File: config.mk
export PLATFORM = asap7
export DESIGN_NAME = frame_bank_scheduler
export DESIGN_NICKNAME = d
export VERILOG_FILES = /design/src/rtl/frame_bank_scheduler.sv
export SDC_FILE = /design/constraint.sdc
export NUM_CORES = 1
export LEC_CHECK = 0
export ABC_AREA = 1
export BUFFER_PORTS_ARGS = -buffer_cell BUFx2_ASAP7_75t_R
export CORE_MARGIN = 0.5
export CORE_UTILIZATION = 40
export CORNER = TC
export CTS_CLUSTER_SIZE = 16
export DETAILED_ROUTE_END_ITERATION = 16
export PLACE_DENSITY = 0.69
export SLEW_MARGIN = 10
export SYNTH_ARGS = -nofsm -noshare
export SYNTH_HDL_FRONTEND = slang
export SYNTH_SLANG_ARGS = --single-unit
File: constraint.sdc
# times in ps, capacitances in fF
create_clock -name clk -period 340 [get_ports clk]
set_input_delay 17 -clock clk [delete_from_list [all_inputs] [get_ports clk]]
set_output_delay 17 -clock clk [all_outputs]
set_load 1 [all_outputs]
File: src/rtl/frame_bank_scheduler.sv
// Triple-buffer bank scheduler: steers camera pixel writes into one of three
// frame banks and hands completed frames to the display only at VGA frame
// boundaries so the displayed picture never tears.
module frame_bank_scheduler #(
  parameter int FRAME_PIXELS = 76800,
  parameter int ADDR_W       = 17,
  parameter int DATA_W       = 16
) (
  input  logic              clk,
  input  logic              reset_n,
  input  logic              capture_en,
  input  logic              freeze,
  input  logic              cam_sof,
  input  logic              cam_we,
  input  logic [ADDR_W-1:0] cam_wAddr,
  input  logic [DATA_W-1:0] cam_wData,
  input  logic              vga_frame_end,
  input  logic [ADDR_W-1:0] vga_rAddr,
  output logic              mem_we,
  output logic [ADDR_W+1:0] mem_wAddr,
  output logic [DATA_W-1:0] mem_wData,
  output logic [ADDR_W+1:0] mem_rAddr,
  output logic [1:0]        rd_bank,
  output logic [15:0]       frame_swaps,
  output logic [15:0]       frames_dropped,
  output logic              overrun
);

  localparam int CNT_W = $clog2(FRAME_PIXELS + 1);
  localparam logic [CNT_W-1:0] FRAME_CNT = CNT_W'(FRAME_PIXELS);

  localparam logic [0:0] S_WAIT_SOF = 1'b0;
  localparam logic [0:0] S_CAPTURE  = 1'b1;

  logic [0:0]        r_state;
  logic [CNT_W-1:0]  r_pix_cnt;
  logic [1:0]        r_wr_bank;
  logic [1:0]        r_rdy_bank;
  logic [1:0]        r_rd_bank;
  logic              r_rdy_valid;
  logic              r_mem_we;
  logic [ADDR_W+1:0] r_mem_wAddr;
  logic [DATA_W-1:0] r_mem_wData;
  logic [15:0]       r_frame_swaps;
  logic [15:0]       r_frames_dropped;
  logic              r_overrun;

  logic              w_capturing;
  logic              w_wr_try;
  logic              w_accept;
  logic              w_over;
  logic              w_close;
  logic              w_complete;
  logic              w_drop;
  logic [1:0]        w_cl_wr;
  logic [1:0]        w_cl_rdy;
  logic              w_cl_valid;
  logic              w_swap;

  // Decode write acceptance and frame close; cam_sof takes priority over cam_we.
  always_comb begin
    w_capturing = (r_state == S_CAPTURE);
    w_wr_try    = w_capturing && cam_we && !cam_sof;
    w_accept    = w_wr_try && (r_pix_cnt < FRAME_CNT);
    w_over      = w_wr_try && (r_pix_cnt >= FRAME_CNT);
    w_close     = w_capturing && cam_sof;
    w_complete  = w_close && (r_pix_cnt == FRAME_CNT);
    w_drop      = w_close && (r_pix_cnt != FRAME_CNT);
  end

  // Apply the frame close first, then decide the display swap on that result.
  always_comb begin
    w_cl_wr    = r_wr_bank;
    w_cl_rdy   = r_rdy_bank;
    w_cl_valid = r_rdy_valid;
    if (w_complete) begin
      w_cl_rdy   = r_wr_bank;
      w_cl_wr    = r_rdy_bank;
      w_cl_valid = 1'b1;
    end
    w_swap = vga_frame_end && w_cl_valid && !freeze;
  end

  // Writer FSM and per-frame pixel counter.
  always_ff @(posedge clk or negedge reset_n) begin
    if (!reset_n) begin
      r_state   <= S_WAIT_SOF;
      r_pix_cnt <= '0;
    end else begin
      if (cam_sof) begin
        if (capture_en) begin
          r_state   <= S_CAPTURE;
          r_pix_cnt <= '0;
        end else if (w_capturing) begin
          r_state <= S_WAIT_SOF;
        end
      end else if (w_accept) begin
        r_pix_cnt <= r_pix_cnt + 1'b1;
      end
    end
  end

  // Bank rotation: writer/ready exchange on frame close, ready/display on swap.
  always_ff @(posedge clk or negedge reset_n) begin
    if (!reset_n) begin
      r_wr_bank   <= 2'd0;
      r_rdy_bank  <= 2'd1;
      r_rd_bank   <= 2'd2;
      r_rdy_valid <= 1'b0;
    end else begin
      r_wr_bank <= w_cl_wr;
      if (w_swap) begin
        r_rd_bank   <= w_cl_rdy;
        r_rdy_bank  <= r_rd_bank;
        r_rdy_valid <= 1'b0;
      end else begin
        r_rdy_bank  <= w_cl_rdy;
        r_rdy_valid <= w_cl_valid;
      end
    end
  end

  // Registered RAM write port, banked with the writer bank of the input cycle.
  always_ff @(posedge clk or negedge reset_n) begin
    if (!reset_n) begin
      r_mem_we    <= 1'b0;
      r_mem_wAddr <= '0;
      r_mem_wData <= '0;
    end else begin
      r_mem_we <= w_accept;
      if (w_accept) begin
        r_mem_wAddr <= {r_wr_bank, cam_wAddr};
        r_mem_wData <= cam_wData;
      end
    end
  end

  // Status counters (wrapping) and sticky overrun flag.
  always_ff @(posedge clk or negedge reset_n) begin
    if (!reset_n) begin
      r_frame_swaps    <= '0;
      r_frames_dropped <= '0;
      r_overrun        <= 1'b0;
    end else begin
      if (w_swap) r_frame_swaps <= r_frame_swaps + 16'd1;
      if (w_drop) r_frames_dropped <= r_frames_dropped + 16'd1;
      if (w_over) r_overrun <= 1'b1;
    end
  end

  assign mem_we         = r_mem_we;
  assign mem_wAddr      = r_mem_wAddr;
  assign mem_wData      = r_mem_wData;
  assign mem_rAddr      = {r_rd_bank, vga_rAddr};
  assign rd_bank        = r_rd_bank;
  assign frame_swaps    = r_frame_swaps;
  assign frames_dropped = r_frames_dropped;
  assign overrun        = r_overrun;

endmodule
==> results of run 1 <==
[routing by layer]
metal	GRT usage	vias up	part of all wire
M4	0.0234	89	0.079
M1	-	2252	-
M5	0.0245	6	0.037
M3	0.172	286	0.49
M6	0.00116	0	0
M2	0.201	3061	0.39
M7	0	-	0
[Yosys cell counts]
cell,n
AND2x2,45
AND2x4,1
AND3x1,10
AND4x1,4
AO21x1,62
AO31x2,1
AOI21x1,18
BUFx12f,1
BUFx2,32
BUFx4f,1
BUFx6f,1
DFFASRHQNx1,94
INVx1,101
INVx2,3
INVx4,1
NAND2x1,35
NAND2x2,10
NAND3x1,11
NOR2x1,59
NOR2x2,1
NOR3x1,5
OA21x2,5
OAI21x1,33
OR3x1,8
OR4x1,1
TIEHIx1,1
XOR2x2,26
[path summary, 6_finish.rpt]
kind	startpoint	to	slack (ps)	cells after the start
setup reg to reg	r_pix_cnt[11]	mem_wAddr[9]	-1	8
max in group asynchronous	reset_n	frame_swaps[5]	233	5
hold / removal	cam_we	overrun	5	4
setup / recovery	r_pix_cnt[11]	mem_wAddr[9]	-1	8
hold reg to reg	frame_swaps[2]	frame_swaps[2]	61	1
min in group asynchronous	reset_n	frames_dropped[6]	5	5
[timing repair]
action	CTS	global route
endpoints found under the hold margin	91	1
hold buffers	111	1
endpoints found under the setup margin	0	14
gates resized for setup	0	3
[worst reg2reg max path: stages (launching register included)]
cell and delay (ps):
DFFASRHQNx1 69, INVx1 27, NAND2x1 17, OR3x1 37
NAND3x1 37, BUFx5 51, AND2x2 54, AO21x1 16
BUFx2 18
[power by group through the flow]
stage               registers, mW  clock network, mW  logic, mW
finish                      0.322              0.183      0.269
global route                0.325              0.198      0.283
CTS                         0.322              0.188      0.266
detailed placement          0.330                  0      0.237
global placement            0.330                  0      0.235
floorplan                   0.327                  0      0.170
[metrics by stage]
stage | setup TNS [ps] | hold slack (ps) | utilization
final | -0.982 | 4.98 | 0.532
after global routing | -14.6 | 0.500 | 0.532
after CTS | 0 | 0.112 | 0.532
after detailed placement | 0 | 34.0 | 0.480
after global placement | 0 | 34.0 | 0.480
after floorplan | 0 | -9.67 | -
[placed cells by master (no fill, tap or decap), drive strengths merged]
master	instances
AOI21	18
AO21	62
NOR3	5
OR3	8
NAND3	11
NOR2	60
OR4	1
AO31	1
DFFASRHQN	94
CKINVDC	1
AND2	46
TIEHI	94
OA21	5
AND4	4
XOR2	26
BUF	245
OAI21	33
AND3	10
NAND2	45
INV	111
[logic make-up after synthesis]
family / after synthesis / share of synthesized area
simple gates: 190 / 0.238
buf+inv: 140 / 0.0966
compound gates: 119 / 0.155
flops: 94 / 0.456
xor+xnor: 26 / 0.0534
other cells: 1 / 0.000560
[flip-flops by register name (all words and copies together) (netlist names)]
name and cells:
frame_swaps 16, frames_dropped 16, mem_wAddr 19, mem_wData 16
mem_we 1, overrun 1, r_pix_cnt 17, r_rdy_bank 2
r_rdy_valid 1, r_state 1, r_wr_bank 2, rd_bank 2
[area by class of cell]
type	instances	area (um2)
clock buffer	9	0.919
clock inverter	7	0.889
tap	102	2.97
inverter	105	4.68
multi-input combinational	335	34.8
sequential	94	35.6
timing repair buffer	236	17.7
tie	94	4.11
fill	1004	89.4
==> out/qor.yml, run 1 <==
yosysTopAreaCell: "DFFASRHQNx1"
slew_viol_final: 0
htree_levels: 3
crit_path_max_fanout: 37
syn2layout_area_growth_pct: 30.3
yosysWarnings: 1
crit_slowest_cell: "DFFASRHQNx1"
seq_area_frac_synth: 0.456
rsz0062_at_grt: "yes"
finalCriticalPeriod_ps: 341
violations: "setup timing"
gp_congestion: 0.551
crit_chain: "INVx1 -> NAND2x1 -> OR3x1 -> NAND3x1 -> BUFx5 -> AND2x2 -> AO21x1 -> BUFx2"
netlist_instances: 570
startpoint_type: "register"
p_sw_mw: 0.272
wl_m2_um: 599
p_comb_frac: 0.347
max_freq_mhz: 2930
irDropWorstVdd_uv: 2260
placedCellCount: 854
drv_cap: 0
finish.instance_area_um2: 102
netlist_area_um2: 78.1
grt_pass1_wl_mm: 2.54
clock_path_buffers: 2
p_total_mw: 0.774
chipHeight_um: 15.0
synth_top_cell_area_share: 0.456
firstDrtPassIters: 3
numCtsBuffers: 9
num_vias: 5694
switching_share: 0.351
post-cts-setup-buffer-count: 0
placed_cell_area_um2: 91.7
rows: 51
insertion_delay_ps: 67
die-area_um2: 224
die_w_um: 15.0
synth.avg_cell_area_um2: 0.137
synth_area_leaders: "DFFASRHQNx1 46%, AO21x1 6.9%, NOR2x1 6.6%"
wl_mm: 1.54
clkSinkCount: 94
cellPowerDensity_mw_per_mm2: 7610
initial_utilization: 0.408
tritoncts: "done"
grt-ovfl-total: 0
ant_nets: 0
drc: 0
yosysUniqueCellTypes: 27
fin_skew_ps: 5.62
fin_cells: 982
wl_per_cell_um: 1.56
intPower_mw: 0.502
max-slew-margin-rel: 0.305
holdCritPathClass: "in -> reg"
cp_top_family: "simple AND/OR/NAND/NOR gates"
seqPwrFrac: 0.416
core_region_area_um2: 191
timing_worst_setup_path_type: "reg -> reg"
clock_power_share: 0.237
arrival_ps: 391
path_clk_slew_ps: 30
dp_slack_ps: 20.0
track_usage: 0.0861
io_buffers: 112
crit_required_ps: 390
drive_above_1_share: 0.392
ys_ff_latch: 94
tightest_slew_ps: 223
n_antenna_cell: 0
grt_max_degree: 48
worst_slack_ps: -0.982
routed_via_density: 5.80
crit_path_end_kind: "register"
period_share: 1.00
wl_m4_um: 122
finalSetupViolations: 1
cellLeakagePower_nw: 76.7
critPathBufInv: 3
post-dp-hpwl_mm: 1.02
slowest_delay_ps: 69
timing_hold_violations_final: 0
nets: 932
status: "complete, but fails checks"
grt_pass1_vias: 5500
drt_iter0_markers: 123
wl_m3_um: 755
io_pins: 147
root_buffer: "BUFx4"
Note: power is estimated with default switching activity, not from simulation.
==> run 2, diff against run 1 <==
Settings changed: CORE_MARGIN 0.5 to default.
Clock period 340 ps to 410 ps, I/O delays scaled along.
==> run 2 against run 1 <==
The flow now finishes without violations. Die area up 14%. Via count fell by 2.0%. Largest power group unchanged. Largest cell class unchanged. Maximum frequency fell by 2.4%. Routed wire length is 4.4% lower. Count of clock-buffer cells in the layout increased by 5. First-iteration DRC count fell by 6.5%. Sequential share of layout area grew 0.70 points. Combinational power fell by 22%. Sequential cell count unchanged. Clock power barely moved. Global-route usage is 1.6 points lower.
==> out/qor.yml, run 2 (same netlist as run 1, synthesis figures left out) <==
status: "completed"
syn2layout_area_growth_pct: 27.7
timing_hold_violations_final: 0  # unchanged
period_share: 0.852  # -0.151
max_freq_mhz: 2860  # -2.4%
crit_path_end_kind: "register"
startpoint_type: "register"
critPathBufInv: 2  # -1
htree_levels: 3  # unchanged
finalSetupViolations: 0  # -1
wl_mm: 1.47  # -4.4%
core_region_area_um2: 192  # +0.39%
finish.instance_area_um2: 99.7  # -2.0%
chipHeight_um: 16.0  # +6.7%
wl_per_cell_um: 1.55  # -1.1%
crit_required_ps: 459  # +69 ps
rsz0062_at_grt: "no"
firstDrtPassIters: 4  # +1
final_cell_mix: "194 x BUFx2, 101 x INVx1, 94 x DFFASRHQNx1, 94 x TIEHIx1, 62 x AO21x1"
cellLeakagePower_nw: 74.7  # -2.6%
rr_worst_depth: 8  # unchanged
post-cts-setup-buffer-count: 0  # unchanged
slowest_delay_ps: 67  # -2 ps
grt-ovfl-total: 0  # unchanged
nets: 900  # -3.4%
timing_worst_setup_path_type: "reg -> reg"
grt_pass1_vias: 5068  # -7.9%
r2r-start: "r_pix_cnt[11]"
clkSinkCount: 94  # unchanged
max-slew-margin-rel: 0.493  # +0.188
irDropWorstVdd_uv: 2020  # -11%
num_vias: 5578  # -2.0%
cp-startpoint: "r_pix_cnt[11]"
placed_cell_area_um2: 91.4  # -0.35%
r2r_end: "r_pix_cnt[8]"
holdCritPathClass: "in -> reg"
insertion_delay_ps: 66  # about the same
grt_pass1_wl_mm: 2.39  # -6.0%
cp_top_family: "simple AND/OR/NAND/NOR gates"
hold_path_startpoint: "cam_wAddr[5]"
drv_cap: 0  # unchanged
min_to: "mem_wAddr[5]"
io_pins: 147  # unchanged
finalCoreUtilization: 0.520  # -0.0125
io_buffers: 112  # unchanged
rows: 51  # unchanged
track_usage: 0.0702  # -0.0159
drive_above_1_share: 0.369  # -0.0229
routed_via_density: 5.87  # +1.3%
tightest_slew_ps: 162  # -60.3 ps
ant_nets: 0  # unchanged
post-dp-hpwl_mm: 1.05  # +2.0%
numCtsBuffers: 9  # unchanged
n_antenna_cell: 0  # unchanged
finalCriticalPeriod_ps: 349  # +8.37 ps
crit_slowest_cell: "DFFASRHQNx1"
fin_tns_setup_ps: 0  # +0.982 ps
drt_iter0_markers: 115  # -6.5%
die_w_um: 16.0  # +6.7%
root_buffer: "BUFx4"
hold_ws_ps: 3.26  # -1.72 ps
initial_utilization: 0.407  # -0.00158
path_clk_slew_ps: 29  # -2 ps
ctsHoldBuffers: 76  # -32%
fin_skew_ps: 4.22  # -1.41 ps
worst-path-stages: 8  # unchanged
crit_path_max_fanout: 38  # +2.7%
worst_slack_ps: 60.6  # +61.6 ps
fill_cells: 1000  # -0.40%
arrival_ps: 399  # +7 ps
worstHoldPathCells: 4  # unchanged
grt_max_degree: 43  # -10%
dp_slack_ps: 71.2  # +51.3 ps
gp_congestion: 0.557  # +1.1%
slew_viol_final: 0  # unchanged
crit_chain: "INVx1 -> NAND2x1 -> OR3x1 -> NAND3x1 -> BUFx3 -> AOI21x1 -> XOR2x2 -> NOR2x1"
die-area_um2: 255  # +14%
largest_reg_flops: 19  # unchanged
drc: 0  # unchanged
tritoncts: "done"
final_common_cell: "BUFx2"
ctsResizeCount: 0  # unchanged
clock_path_buffers: 2  # unchanged
rrSetupSlack_ps: 61  # +62 ps
cellPowerDensity_mw_per_mm2: 6600  # -13%
==> run 2: changes by cell type in the layout (fill, tap and decap cells not counted), sizes merged <==
cell and change:
INV -5, BUF -27
==> run 2: cell type report <==
cell class	count	area, um2	area share
flip-flops and latches	94	35.6	0.357
multi-input cells	335	34.8	0.349
repair buffers	204	15.2	0.152
inverters	105	4.68	0.0469
tie cells	94	4.11	0.0412
well taps	102	2.97	0.0298
clock buffers	14	1.85	0.0186
clock inverters	2	0.423	0.00424
==> run 2: metal layers <==
layer  wire length (um)  track usage
M4                  135       0.0207
M3                  672        0.130
M6                    0     0.000489
M7                    0            0
M2                  596        0.169
M5                   63       0.0262
==> run 2: report_power, final <==
part | leakage [nW] | internal, mW | total (mW) | switching, mW
registers | 15.0 | 0.243 | 0.267 | 0.0248
logic | 57.1 | 0.115 | 0.209 | 0.0939
clock network | 2.67 | 0.0877 | 0.182 | 0.0941
==> run 2: how the worst max path moves through the flow <==
stage                          end  slack [ps]
finish                r_pix_cnt[8]          61
global route          r_pix_cnt[8]          45
CTS                   r_pix_cnt[8]          68
global placement      r_pix_cnt[8]          73
floorplan           frame_swaps[6]          92
detailed placement      rd_bank[1]          71
==> run 2: per-stage QoR <==
| step | power [mW] | cells |
|---|---|---|
| finish | 0.658 | 950 |
| global route | 0.685 | 950 |
| CTS | 0.662 | 943 |
| detailed placement | 0.470 | 851 |
| global placement | 0.469 | 851 |
| floorplan | 0.412 | 663 |
==> run 2: worst register-to-register path, stage by stage, from the launching register on <==
cell	delay, ps
DFFASRHQNx1	67
INVx1	25
NAND2x1	16
OR3x1	37
NAND3x1	31
BUFx3	53
AOI21x1	55
XOR2x2	38
NOR2x1	10
==> run 3, diff against run 2 <==
Settings changed: CORE_ASPECT_RATIO from default to 1.1, REMOVE_ABC_BUFFERS from default to 1.
==> run 3 against run 2 <==
Via count up 0.50%. Routed wire length up 4.6%. Utilization up 0.68 points. Sequential power about the same. Critical path depth unchanged. Global-route usage up 0.47 points. Clock power down 11%. Worst hold slack better by 1.2 ps. Maximum frequency up 3.1%. First-iteration DRC count down 33%.
==> out/qor.yml, run 3 (same netlist as run 1, synthesis figures left out) <==
status: "completed"
insertion_delay_ps: 67  # about the same
syn2layout_area_growth_pct: 28.2
slew_viol_final: 0  # unchanged
cellLeakagePower_nw: 74.6  # -0.20%
cellPowerDensity_mw_per_mm2: 6400  # -3.1%
grt_pass1_vias: 5129  # +1.2%
die_w_um: 15.3  # -4.1%
holdCritPathClass: "in -> reg"
post-dp-hpwl_mm: 1.07  # +2.1%
io_buffers: 112  # unchanged
final_common_cell: "BUFx2"
p_total_mw: 0.640  # -2.8%
finalSetupViolations: 0  # unchanged
core_region_area_um2: 190  # -0.91%
n_antenna_cell: 0  # unchanged
firstDrtPassIters: 4  # unchanged
die-area_um2: 255  # about the same
tritoncts: "done"
worst_slack_ps: 71.2  # +10.5 ps
htree_levels: 3  # unchanged
wl_m3_um: 712  # +6.0%
grt_pass1_wl_mm: 2.48  # +3.6%
clock_power_share: 0.253  # -0.023
chipHeight_um: 16.7  # +4.3%
drv_cap: 0  # unchanged
root_buffer: "BUFx4"
rows: 53  # +3.9%
startpoint_type: "register"
timing_worst_setup_path_type: "reg -> reg"
timing_hold_violations_final: 0  # unchanged
gp_congestion: 0.569  # +2.2%
irDropWorstVdd_uv: 1740  # -14%
path_clk_slew_ps: 29  # about the same
ctsResizeCount: 0  # unchanged
wl_m4_um: 158  # +17%
period_share: 0.826  # -0.0257
num_vias: 5606  # +0.50%
wl_mm: 1.54  # +4.6%
dp_slack_ps: 72.2  # +0.955 ps
max_freq_mhz: 2950  # +3.1%
seqPwrFrac: 0.418  # +0.012
ant_nets: 0  # unchanged
max-slew-margin-rel: 0.321  # -0.172
numCtsBuffers: 9  # unchanged
wl_m2_um: 592  # -0.67%
grt_max_degree: 44  # +2.3%
drc: 0  # unchanged
largest_reg_flops: 19  # unchanged
p_sw_mw: 0.217  # +2.2%
fill_cells: 1014  # +1.4%
final_cell_mix: "202 x BUFx2, 101 x INVx1, 94 x DFFASRHQNx1, 94 x TIEHIx1, 62 x AO21x1"
initial_utilization: 0.411  # +0.00375
crit_path_max_fanout: 37  # -2.6%
finalCriticalPeriod_ps: 339  # -10.5 ps
hold_ws_ps: 4.41  # +1.16 ps
fin_skew_ps: 4.61  # +0.394 ps
intPower_mw: 0.423  # -5.1%
switching_share: 0.340  # +0.0165
arrival_ps: 389  # -9 ps
rsz0062_at_grt: "no"
rrSetupSlack_ps: 71  # +11 ps
drt_iter0_markers: 77  # -33%
routed_via_density: 5.82  # -0.85%
io_pins: 147  # unchanged
clkSinkCount: 94  # unchanged
p_comb_frac: 0.329  # +0.011
crit_path_end_kind: "register"
grt-ovfl-total: 0  # unchanged
tightest_slew_ps: 217  # +55.0 ps
clock_path_buffers: 2  # unchanged
wl_per_cell_um: 1.60  # +3.2%
drive_above_1_share: 0.376  # +0.00663
nets: 909  # +1.0%
track_usage: 0.0749  # +0.00469
crit_required_ps: 461  # about the same
run 3: cell type report:
cell class / instances / area [um2] / area share
sequential: 94 / 35.6 / 0.356
multi-input combinational: 335 / 34.8 / 0.348
inverter: 105 / 4.68 / 0.0468
clock inverter: 5 / 0.714 / 0.00714
tie: 94 / 4.11 / 0.0411
timing repair buffer: 213 / 15.7 / 0.157
clock buffer: 11 / 1.27 / 0.0127
tap: 106 / 3.09 / 0.0309
run 3: path summary, 6_finish.rpt:
| check | start | to | cells after the start |
|---|---|---|---|
| max | r_pix_cnt[11] | mem_wAddr[15] | 8 |
| min in group asynchronous | reset_n | r_rdy_bank[0] | 5 |
| min | cam_wData[0] | mem_wData[0] | 4 |
| max reg2reg | r_pix_cnt[11] | mem_wAddr[15] | 8 |
| min reg2reg | r_pix_cnt[1] | r_pix_cnt[1] | 1 |
| max in group asynchronous | reset_n | mem_wAddr[8] | 5 |
run 3: metrics by stage:
step,util,setup TNS (ps),instance area [um2],cells
3_3_place_gp,0.481,0,91.5,856
3_5_place_dp,0.481,0,91.5,856
6_report,0.527,0,100,963
5_1_grt,0.527,0,100,963
2_1_floorplan,-,-2012,79.3,628
4_1_cts,0.522,0,99.2,951
run 3: per-layer routing:
layer | GRT usage | up-vias | part of all wire
M1 | - | 2206 | -
M2 | 0.178 | 3041 | 0.39
M3 | 0.140 | 263 | 0.46
M4 | 0.0280 | 78 | 0.10
M5 | 0.0206 | 16 | 0.039
M6 | 0.00533 | 2 | 0.0078
M7 | 0 | - | 0
run 3: power groups by stage:
stage / logic (mW) / registers, mW / clock network, mW
after global routing: 0.223 / 0.270 / 0.174
after CTS: 0.209 / 0.268 / 0.166
final: 0.211 / 0.267 / 0.162
after floorplan: 0.134 / 0.272 / 0
after detailed placement: 0.195 / 0.274 / 0
after global placement: 0.194 / 0.274 / 0
run 3: critical path, cell delays in order (launching register included):
cell and delay [ps]:
DFFASRHQNx1 68, INVx1 25, NAND2x1 16, OR3x1 37
NAND3x1 36, BUFx3 55, AND2x2 37, AO21x1 15
BUFx2 18
run 3: timing repair:
action,in CTS,in global routing
hold endpoints to repair,83,12
setup buffers,0,0
hold buffers,79,12
